File: src/rtl/alu_issue.sv
// alu_issue: decode-to-ALU issue block. Takes one decoded instruction at a
// time, drives registered operands and selection to a combinational ALU,
// captures the result and returns it over a backpressured response handshake.
module alu_issue #(
    parameter bit EN_BRANCH = 1'b1,
    parameter int COUNT_W   = 16
) (
    input  logic               clk,
    input  logic               rst_n,
    input  logic               in_valid,
    output logic               in_ready,
    input  logic [5:0]         opcode,
    input  logic [5:0]         funct,
    input  logic [31:0]        rs_val,
    input  logic [31:0]        rt_val,
    input  logic [15:0]        imm,
    output logic [31:0]        alu_op1,
    output logic [31:0]        alu_op2,
    output logic [5:0]         alu_sel,
    input  logic [31:0]        alu_result,
    input  logic               alu_zero,
    output logic               out_valid,
    input  logic               out_ready,
    output logic [31:0]        out_result,
    output logic               out_branch_taken,
    output logic               out_illegal,
    output logic [COUNT_W-1:0] op_count
);

    localparam logic [5:0] SEL_ADD = 6'b100000;
    localparam logic [5:0] SEL_SUB = 6'b100010;
    localparam logic [5:0] SEL_AND = 6'b100100;
    localparam logic [5:0] SEL_OR  = 6'b100101;
    localparam logic [5:0] SEL_NOR = 6'b100111;
    localparam logic [5:0] SEL_SLT = 6'b101010;
    localparam logic [5:0] SEL_XOR = 6'b100110;

    localparam logic [5:0] OP_RTYPE = 6'b000000;
    localparam logic [5:0] OP_ADDI  = 6'b001000;
    localparam logic [5:0] OP_SLTI  = 6'b001010;
    localparam logic [5:0] OP_ANDI  = 6'b001100;
    localparam logic [5:0] OP_ORI   = 6'b001101;
    localparam logic [5:0] OP_XORI  = 6'b001110;
    localparam logic [5:0] OP_BEQ   = 6'b000100;
    localparam logic [5:0] OP_BNE   = 6'b000101;

    localparam logic [COUNT_W-1:0] CNT_ONE = 1;

    typedef enum logic [1:0] {
        IDLE = 2'd0,
        EXEC = 2'd1,
        RESP = 2'd2
    } state_t;

    state_t state, state_nxt;

    logic [5:0]  dec_sel;
    logic [31:0] dec_op2;
    logic        dec_beq;
    logic        dec_bne;
    logic        dec_ill;

    logic        is_beq;
    logic        is_bne;
    logic        illegal_q;

    logic        accept;
    logic        retire;

    // Immediate extension: signed view widens with the sign bit replicated.
    function automatic logic [31:0] sext16(input logic signed [15:0] v);
        logic signed [31:0] w;
        w = v;
        return w;
    endfunction

    function automatic logic [31:0] zext16(input logic [15:0] v);
        return {16'h0000, v};
    endfunction

    assign in_ready  = (state == IDLE);
    assign out_valid = (state == RESP);
    assign accept    = in_ready && in_valid;
    assign retire    = out_valid && out_ready;

    // Decode opcode/funct into ALU selection, second operand and flags.
    always_comb begin
        dec_sel = SEL_ADD;
        dec_op2 = rt_val;
        dec_beq = 1'b0;
        dec_bne = 1'b0;
        dec_ill = 1'b0;
        case (opcode)
            OP_RTYPE: begin
                case (funct)
                    SEL_ADD, SEL_SUB, SEL_AND, SEL_OR,
                    SEL_NOR, SEL_SLT, SEL_XOR: dec_sel = funct;
                    default:                   dec_ill = 1'b1;
                endcase
            end
            OP_ADDI: dec_op2 = sext16(imm);
            OP_SLTI: begin
                dec_sel = SEL_SLT;
                dec_op2 = sext16(imm);
            end
            OP_ANDI: begin
                dec_sel = SEL_AND;
                dec_op2 = zext16(imm);
            end
            OP_ORI: begin
                dec_sel = SEL_OR;
                dec_op2 = zext16(imm);
            end
            OP_XORI: begin
                dec_sel = SEL_XOR;
                dec_op2 = zext16(imm);
            end
            OP_BEQ: begin
                if (EN_BRANCH) begin
                    dec_sel = SEL_SUB;
                    dec_beq = 1'b1;
                end else begin
                    dec_ill = 1'b1;
                end
            end
            OP_BNE: begin
                if (EN_BRANCH) begin
                    dec_sel = SEL_SUB;
                    dec_bne = 1'b1;
                end else begin
                    dec_ill = 1'b1;
                end
            end
            default: dec_ill = 1'b1;
        endcase
    end

    // State register.
    always_ff @(posedge clk or negedge rst_n) begin
        if (!rst_n) state <= IDLE;
        else        state <= state_nxt;
    end

    // Next-state: EXEC is a single cycle, RESP waits for the consumer.
    always_comb begin
        state_nxt = state;
        case (state)
            IDLE:    if (in_valid) state_nxt = EXEC;
            EXEC:    state_nxt = RESP;
            RESP:    if (out_ready) state_nxt = IDLE;
            default: state_nxt = IDLE;
        endcase
    end

    // Issue stage: latch operands and decode flags on accept; held otherwise.
    always_ff @(posedge clk or negedge rst_n) begin
        if (!rst_n) begin
            alu_op1   <= '0;
            alu_op2   <= '0;
            alu_sel   <= '0;
            is_beq    <= 1'b0;
            is_bne    <= 1'b0;
            illegal_q <= 1'b0;
        end else if (accept) begin
            alu_op1   <= rs_val;
            alu_op2   <= dec_op2;
            alu_sel   <= dec_sel;
            is_beq    <= dec_beq;
            is_bne    <= dec_bne;
            illegal_q <= dec_ill;
        end
    end

    // Response stage: capture the ALU return at the end of EXEC.
    always_ff @(posedge clk or negedge rst_n) begin
        if (!rst_n) begin
            out_result       <= '0;
            out_branch_taken <= 1'b0;
            out_illegal      <= 1'b0;
        end else if (state == EXEC) begin
            out_result       <= alu_result;
            out_branch_taken <= is_beq ? alu_zero : (is_bne ? ~alu_zero : 1'b0);
            out_illegal      <= illegal_q;
        end
    end

    // Retired-operation counter, wraps naturally at its width.
    always_ff @(posedge clk or negedge rst_n) begin
        if (!rst_n)      op_count <= '0;
        else if (retire) op_count <= op_count + CNT_ONE;
    end

endmodule

File: config.mk
export PLATFORM = ihp-sg13g2
export DESIGN_NAME = alu_issue
export DESIGN_NICKNAME = d
export VERILOG_FILES = /design/src/rtl/alu_issue.sv
export SDC_FILE = /design/constraint.sdc
export NUM_CORES = 1
export LEC_CHECK = 0
export BUFFER_PORTS_ARGS = -buffer_cell sg13g2_buf_1
export CAP_MARGIN = 20
export CORE_MARGIN = 22
export CORE_UTILIZATION = 48
export DETAILED_ROUTE_END_ITERATION = 8
export HOLD_SLACK_MARGIN = 0.1
export PLACE_DENSITY = 0.81
export SLEW_MARGIN = 15
export SYNTH_ARGS = -nofsm -noshare
export SYNTH_HDL_FRONTEND = slang
export SYNTH_SLANG_ARGS = --single-unit
export TNS_END_PERCENT = 10
File: constraint.sdc
create_clock -name clk -period 2.15 [get_ports clk]
set_input_delay 0 -clock clk [delete_from_list [all_inputs] [get_ports clk]]
set_output_delay 0 -clock clk [all_outputs]
set_load 0.005 [all_outputs]
Word level (Yosys, flattened, before mapping)
Index checks and enable logic that the tools add are counted.

operators by class
  $add $sub $neg = 1
  equality and inequality tests = 18
  muxes and demuxes = 12
  bitwise operators = 1
  reductions and logical operators = 10

operators by type and width
  cell                   count
  $pmux 32 s2            1
  $eq 6x6->1 const B     7
  $pmux 6 s6             1
  $eq 6x4->1 const B     5
  $add 16x1->16 const B  1
  $reduce_or 7->1        2
  $eq 6x3->1 const B     2
  $logic_not 6->1        1
  $mux 6                 1
  $pmux 2 s3             1
  $mux 1                 5
  $mux 2                 2
  $reduce_or 2->1        2
  $reduce_or 3->1        1
  $eq 2x1->1 const B     1
  $eq 2x2->1 const B     1
  $logic_and 1x1->1      2
  $logic_not 2->1        1
  $ne 2x1->1 const B     1
  $ne 2x2->1 const B     1
  $pmux 1 s2             1
  $reduce_and 2->1       1
  $not 1->1              1

word-level totals
  bits in registers = 125
  input bits = 129
  output and inout bits = 122
  word-level logic and storage cells = 53

Logic depth before layout (Yosys ltp)
Gate-level depths: netlist of the first run.

  depth after elaboration = 4
  mapped depth = 8
  gate-level depth less buffers = 5

Worst setup path after synthesis of the first run
No wires, ideal clock.

  path kind = register to register
  from = register op_count[6]
  to = register op_count[15]
  arrival time = 0.931 ns
  data required time = 2.028 ns
  setup slack = 1.097 ns
  cell stages (with the launch flop) = 6
  path buffers = 0
  clock period less this slack = 1.053 ns
  cells stage by stage = dfrbpq_1 > and2_1 > nand3_1 > nor4_2 > nand4_1 > xnor2_1

between the ends
  longest elaborated chain between the ends = 1

RTL lines
  what                    line  RTL
  from (decl)             27    output logic [COUNT_W-1:0] op_count
  from (signal assigned)  190   else if (retire) op_count <= op_count + CNT_ONE;
  $add 16x1->16           190

Every way passes these cells.
A chain may end at the register's enable or synchronous reset.

Worst setup path in the final report of the first run
  from = input port opcode[3]
  to = register alu_sel[3]

between the ends
  longest elaborated chain between the ends = 3

RTL lines
  what                       line  RTL
  from (decl)                12    input logic [5:0] opcode,
  $eq 6x3->1                 93    case (opcode)
  $reduce_or 2->1 (no line)  -
  $pmux 6 s6 *               93
  to (signal assigned)       167   alu_sel <= dec_sel;
  to (decl)                  19    output logic [5:0] alu_sel,

Every way passes the cells marked *; elsewhere a longest branch is shown, timed or not.

==> impl.org, run 1 <==
** Global routing
- Entering global routing, the biggest net connects 17 pins.
- For this run the aggregate overflow at the end of global routing stands at 0.
- Antenna violations before repair :: 0
- Aggregate global-route resource usage :: 0.113
- Metal3 GRT Util :: 0.160
- Metal4 demand-to-capacity share in global routing :: 0.00254
- Metal2 is the most crowded layer.
- The first global-routing pass estimated 42,000 um of wire.
- For this run, global-route usage on Metal2 was measured as 0.306.
- Number of global-route vias before repair :: 5,181

** Floorplanning
- Total core area :: between 15,000 and 20,000 um^2
- In this run the count of I/O pins placed on the die edge is around 250.
- The die covers between 30,000 and 40,000 um^2.
- Tap cell count :: 0
- The initialized floorplan defines 36 standard-cell rows.
- For this configuration, the core starts out at a cell density of 0.494.
- Width of the die :: about 180 um
- In this run the vertical extent of the chip is between 150 and 200 um.

** Timing
- Setup violations remaining at the end of the flow were counted as 0.
- For the final routed database, the setup TNS stands at 0 ns.
- The number of hold-slack violations in the final timing report came to 0.
- Transition time of the tightest slew-check pin :: about 0.43 ns
- Measured against its own limit, the worst slew margin works out to 0.830.
- Counting I/O delays and the setup requirement, the final critical path takes between 2 and 2.5 ns.
- Top achievable clock speed :: about 490 MHz
- Pins over their fanout limit :: 1
- Count of final max-slew check failures :: 0
- Post-Route Skew :: around 0.011 ns
- Dividing the final minimum period by the clock period gives 0.958.
- Setup repair after global routing left no endpoint under its margin.

** Synth
- In the synthesized netlist the dominant register cell turns out to be dfrbpq_1.
- Synthesized area per cell :: approximately 25 um^2
- Count of mapped cells out of synthesis :: 382
- Of all cell types, the one taking the most synthesized area is dfrbpq_1.
- Most repeated cell in the gate-level netlist after synthesis :: dfrbpq_1
- List of most frequent post-synthesis cells :: dfrbpq_1 (124), mux2_1 (97), nand2_1 (26)
- Cell area after synthesis :: approximately 9400 um^2
- Number of synthesized register bits :: ~120
- By area the synthesized netlist is led by dfrbpq_1 (65%), mux2_1 (19%), nand2_1 (2.0%).
- Sequential cell area fraction in the yosys report :: 0.647
- For this run, the number of Yosys warnings is 1.
- Area fraction of the dominant cell type after synthesis :: 0.647
- Syn nets :: around 500
- Distinct cell type count after synthesis :: 30

** Worst setup path
- The worst setup path is captured at a register.
- Crit path DAT :: about 2.3 ns
- Kind of start point of the critical path :: input pin
- The critical path goes through dlygate4sd3_1 > buf_1 > nor4_2 > nand4_1 > nor4_1 > dlygate4sd3_1 > a21oi_1 > dlygate4sd3_1 > o21ai_1 > dlygate4sd3_1.
- On the critical path, the stage with the largest delay is an instance of dlygate4sd3_1.
- Worst Path Buf+Inv :: 5
- Counting stages on the worst path, the most repeated cell is dlygate4sd3_1.
- Kind of cell with the highest combined delay on the critical path :: buffers and inverters
- In this run the worst path has a maximum fanout of 3.
- On the worst path, the slowest cell contributes a delay of around 0.42 ns.
- The setup path with the least slack is of type in -> reg.
- Required time of the critical path :: between 2 and 2.5 ns

** CTS
- The clock drives roughly 120 sinks.
- TritonCTS built the clock tree.
- Number of gates resized after cts :: 0
- Insertion delay of the later-clocked pin in the worst-skew pair :: between 0.3 and 0.4 ns
- H-tree Lvls :: 5
- Clock transition at the register clock pins on the worst setup and hold paths after CTS :: about 0.020 ns
- CTS Buffer Depth :: 3
- Cell at the root of the clock tree :: buf_8
- Number of buffers added by the clock tree synthesis step :: just under 50

** Cells and area
- Layout Nets :: between 900 and 1,000
- Share of post-route cells with drive strength above 1 :: 0.0703
- The repair_antennas step left the layout with diodes totalling 0.
- Compared with the post-synthesis result, the final layout area differs by 61.6%.

** Detailed routing
- Drt initial violations :: ~300
- For this block, the routed nets add up to roughly 28,000 um of wire.
- The first detailed-routing pass ran for 4 iterations.
- After detailed routing, the number of remaining DRC violations is 0.
- Antenna viol nets, final :: 0
- Vias/cell :: 5.74
- Dividing the detail-routed wire length by the instance count gives about 33 um.
- Vias :: just under 5,000

** Run status
- Run status :: finished, violations left
- The final reports fail on max-fanout violations.

** Power
- Worst vdd rail ir drop :: roughly 7.2 mV
- For this design the ratio of total power to cell area is 665 nW/um^2.
- The design draws about 10,000 uW.
- Standby leakage power :: 0.414 uW

** Placed design
- Routability-driven placement finished with a final weighted congestion of approximately 0.61.
- During placement, the flow inserted port buffers numbering 249.
- Detailed placement ended at an HPWL of ~19,000 um.

** Hold path
- Worst Hold Class :: in -> reg

** Run
- Max_cap viols :: 0
[final timing paths]
path,start,to,slack (ns),depth (start not counted)
max in group asynchronous,rst_n,alu_op1[24],1.07,5
worst max-delay path,opcode[3],alu_sel[3],0.09,10
worst max register to register,state[0],is_bne,0.44,8
min in group asynchronous,rst_n,alu_op2[9],0.43,3
worst min register to register,op_count[15],op_count[15],0.28,1
worst min-delay path,alu_result[13],out_result[13],0.19,3
[kinds of logic after synthesis]
group	after synthesis	share of synthesized area
other	1	0.000773
AO/OA/AOI/OAI	36	0.0405
AND/OR/NAND/NOR	65	0.0624
flip-flops	124	0.647
buffers and inverters	43	0.0373
multiplexers	97	0.187
XOR/XNOR	16	0.0247
[worst min-delay path, cell delays in order]
cell and delay [ns]:
dlygate4sd3_1 0.34, buf_1 0.07, mux2_1 0.08
[routing by layer]
layer   wire length, um  vias up
Metal1                -     2372
Metal4             1350        2
Metal5                3        -
Metal2            15400     2319
Metal3            11500      200
[metrics by stage]
stage               worst slack [ns]  instances  area, um^2   util  hold slack [ns]
floorplan                       1.10        382        9390      -           0.0970
global placement               0.830        657       11300  0.595            0.160
detailed placement             0.783        657       11300  0.595            0.169
CTS                            0.116        853       15200  0.798            0.156
global route                  0.0146        853       15200  0.798            0.167
finish                        0.0902        853       15200  0.798            0.187
[power breakdown]
group | switching (uW) | internal [uW] | total [uW]
Clock | 896 | 2210 | 3100
Combinational | 904 | 1220 | 2130
Sequential | 385 | 4480 | 4870
Total | 2180 | 7910 | 10100
[timing repair]
action / in CTS / in global routing
setup buffers: 0 / 1
hold endpoints to repair: 122 / 0
hold buffers: 143 / 0
endpoints found under the setup margin: 0 / 1
[area by class of cell]
| cell class | instances | area, um^2 |
|---|---|---|
| sequential | 124 | 6070 |
| timing repair buffer | 436 | 4470 |
| fill | 610 | 3840 |
| multi-input combinational | 214 | 2960 |
| clock buffer | 49 | 1500 |
| inverter | 25 | 136 |
| clock inverter | 4 | 21.8 |
| tie | 1 | 7.26 |
[flip-flops by register name, indices dropped and copies added, names as in the netlist]
signal	count
alu_op1	32
alu_op2	32
out_result	32
op_count	16
alu_sel	5
state	2
illegal_q	1
is_beq	1
is_bne	1
out_branch_taken	1
out_illegal	1
[layout by cell type, fill, tap and decap left out]
cell and count:
buf_1 289, nor2_1 5, nand4_1 3, nand3b_1 1
a21o_1 4, nor3_2 1, dlygate4sd3_1 143, o21ai_1 5
xor2_1 5, buf_16 16, and2_1 3, nand3_1 8
nor4_2 2, mux2_1 97, nand2_2 2, dfrbpq_1 124
a221oi_1 1, nor2b_1 4, nor2_2 1, nor3_1 4
nand2_1 26, a21oi_1 9, a21oi_2 1, tielo 1
nand2b_1 2, a22oi_1 16, buf_2 4, xnor2_1 11
buf_8 33, inv_1 29, nor4_1 3
(Power assumes the default switching activity.)
==> run 2, diff against run 1 <==
--- a/config.mk
+++ b/config.mk
@@ -8,10 +8,10 @@
 export BUFFER_PORTS_ARGS = -buffer_cell sg13g2_buf_1
 export CAP_MARGIN = 20
 export CORE_MARGIN = 22
-export CORE_UTILIZATION = 48
+export CORE_UTILIZATION = 52
 export DETAILED_ROUTE_END_ITERATION = 8
 export HOLD_SLACK_MARGIN = 0.1
-export PLACE_DENSITY = 0.81
+export PLACE_DENSITY = 0.87
 export SLEW_MARGIN = 15
 export SYNTH_ARGS = -nofsm -noshare
 export SYNTH_HDL_FRONTEND = slang
==> run 2 against run 1 <==
  * Highest routed layer is now Metal4
  * Via count is 7.2% higher
  * Sequential cell count stayed put
  * Sequential share of layout area is 1.4 points higher
  * Clock-buffer cell count stayed put
  * Non-clock buffer count is 10 higher
  * Fmax is 9.8% higher
  * Worst hold slack worse by 0.059 ns
  * The run still ends with max-fanout violations unresolved
  * Clock power is 41% lower
  * Power is 10% lower
  * Register-to-register slack worse by 0.08 ns
==> impl.org, run 2 (same netlist as run 1, synthesis figures left out) <==
** CTS
- Number of gates resized after cts :: 0
- After clock tree synthesis, the clock-pin slew on the worst setup and hold paths is about 0.04 ns.
- In this run the number of H-tree levels came out at 5.
- In this run the deepest clock path goes through 3 buffers.
- The number of clock buffers added by TritonCTS is between 40 and 50.
- Clock sink total :: approximately 120
- Cell at the root of the clock tree :: buf_4
- TritonCTS built the clock tree.
- At the later pin of the worst-skew pair, clock insertion delay measures about 0.42 ns.

** Cells and area
- Leaving out fill and tap cells, the most frequent cell in the layout is buf_1.
- Number of fillers in the final layout :: 546
- In the final layout, the multi-input gates occupy between 2000 and 3000 um^2.
- Once layout is complete, the cells apart from fillers number 863.
- In the final layout, the registers with the most flip-flops are alu_op1 x32, alu_op2 x32, out_result x32.
- 0 antenna diodes ended up in the layout.
- Of the cells placed in the final design, the portion with a size suffix greater than 1 is 0.0707.
- Relative to the synthesized area, the layout overhead comes to 56.2%.
- Final Util :: 0.828
- In the layout the commonest cells are buf_1 (290), dlygate4sd3_1 (151), dfrbpq_1 (124), mux2_1 (97), buf_4 (33).
- Register cell area after layout :: between 6000 and 7000 um^2
- After routing the design area is between 10,000 and 15,000 um^2.
- Layout Nets :: 990

** Power
- Standby leakage power :: ~0.35 uW
- Worst vdd rail ir drop :: between 10 and 15 mV
- Power spread over the standard cell area amounts to 617 nW/um^2.

** Timing
- Endpoints failing setup :: 0
- Summed negative setup slack over all endpoints :: 0 ns
- Final Critical Period :: around 1.9 ns
- Timing would allow up to ~530 MHz.
- Pins over their fanout limit :: 1
- Transition time of the tightest slew-check pin :: around 0.32 ns
- Smallest setup slack after layout :: between 0.2 and 0.3 ns
- The clock arrives with 0.0101 ns of skew.
- RSZ-0062 raised after global routing :: no
- The final max-slew violation count came to 0.
- Final Hold Fails :: 0
- Worst relative slew slack :: 0.873
- Dividing the final minimum period by the clock period gives 0.872.

** Worst setup path
- Startpoint of the most critical register-to-register path :: state[0]
- Required time of the critical path :: around 2.5 ns
- The worst setup path is captured at a register.
- Worst setup slack for register-to-register paths :: approximately 0.36 ns
- Along the worst path, the maximum fanout reaches 6.
- Crit path DAT :: ~2.2 ns
- STA classifies the critical path startpoint as an input pin.
- The most critical setup path has its startpoint at opcode[1].
- Category of the most critical setup path :: in -> reg

** Detailed routing
- For this run, design rule violations remaining after detail routing come to 0.
- Detail Route Metal3 WL :: about 12,000 um
- Drt initial violations :: 474
- Vias/cell :: 6.08
- Sum of routed wire length over all layers :: 31,500 um
- First drt pass iteration count :: 4
- Dividing the detail-routed wire length by the instance count gives between 30 and 40 um.
- Antenna viol nets, final :: 0
- For this block, wires on Metal2 add up to around 17,000 um.
- In the detailed route, the total length drawn on Metal4 is approximately 2300 um.
- Detailed routing inserted a total of between 5,000 and 6,000 vias.

** Floorplanning
- In this run the vertical extent of the chip is roughly 180 um.
- Tap cell count :: 0
- The region available for standard cell placement spans roughly 18,000 um^2.
- From left edge to right edge, the die measures about 180 um.
- DIE AREA :: 31,800 um^2
- The floorplan has 35 rows.
- Number of placed I/O pins :: about 250
- Starting utilization of the core area :: 0.530

** Placed design
- Pre-CTS WS :: around 0.8 ns
- Placer's final routability congestion estimate :: just over 0.6
- Detailed placement ended at an HPWL of ~19,000 um.
- Summing all placed instances gives a cell area of 11,300 um^2.
- Port-buffer cells :: about 250
- After detailed placement, the design holds a cell count of around 660.

** Hold path
- The worst hold path begins at rs_val[14].
- Worst Hold Class :: in -> reg

** Run status
- The final reports fail on max-fanout violations.
- Run status :: finished, violations left

** Global routing
- In the global route stage, Metal4 resource usage came out at 0.0142.
- Most Crowded Layer GR :: Metal2
- Aggregate global-route resource usage :: 0.132
- Metal2 layer usage reported by global route :: 0.368
- Antenna violations before repair :: 0
- Entering global routing, the biggest net connects 17 pins.
- Summed over all layers, the global routing overflow is 0.
- The via count of the first global-routing pass is between 5,000 and 6,000.
- The first global-routing pass estimated 44,900 um of wire.
- In the global route stage, Metal3 resource usage came out at 0.171.

** Run
- The tool flagged a number of max-cap violations equal to 0.
run 2: changes by cell type in the layout (fill, tap and decap cells not counted), sizes merged:
cell | before | now
buf | 342 | 344
dlygate4sd3 | 143 | 151
run 2: worst paths after layout:
path                                   to  cells past startpoint
max                            alu_sel[0]                      9
min                           alu_op1[14]                      3
max reg2reg                        is_bne                      8
min reg2reg                    alu_sel[5]                      1
max in group asynchronous  out_result[10]                      5
min in group asynchronous    op_count[11]                      3
run 2: metrics by stage:
step	hold slack, ns	total power [uW]
finish	0.128	9060
global route	0.113	9400
CTS	-0.121	8840
detailed placement	0.168	6700
global placement	0.159	6580
floorplan	0.0970	5750
run 2: worst max-delay path, cell delays in order:
cell and delay (ns):
dlygate4sd3_1 0.36, buf_1 0.13, nor4_2 0.16, nand4_1 0.27, a221oi_1 0.26, a21oi_1 0.12, dlygate4sd3_1 0.41, a21oi_1 0.09
dlygate4sd3_1 0.38
run 2: final cells by class:
cell class                      count  share of cell area
Clock buffer                       49              0.0584
Inverter                           25             0.00928
Timing Repair Buffer              446               0.315
Multi-Input combinational cell    214               0.202
Clock inverter                      4             0.00148
Sequential cell                   124               0.414
Tie cell                            1            0.000495
run 2: metal layers:
layer	vias to the layer above	share of wire
Metal5	-	0
Metal4	0	0.072
Metal3	290	0.38
Metal2	2569	0.55
Metal1	2386	-
run 2: repair_timing:
action	in CTS	in global routing
setup buffers	0	0
hold buffers	144	7
hold endpoints to repair	147	23
run 2: report_power, final:
| group | switching, uW | internal (uW) |
|---|---|---|
| registers | 422 | 4470 |
| clock network | 732 | 1110 |
| logic | 999 | 1320 |
| total | 2150 | 6900 |
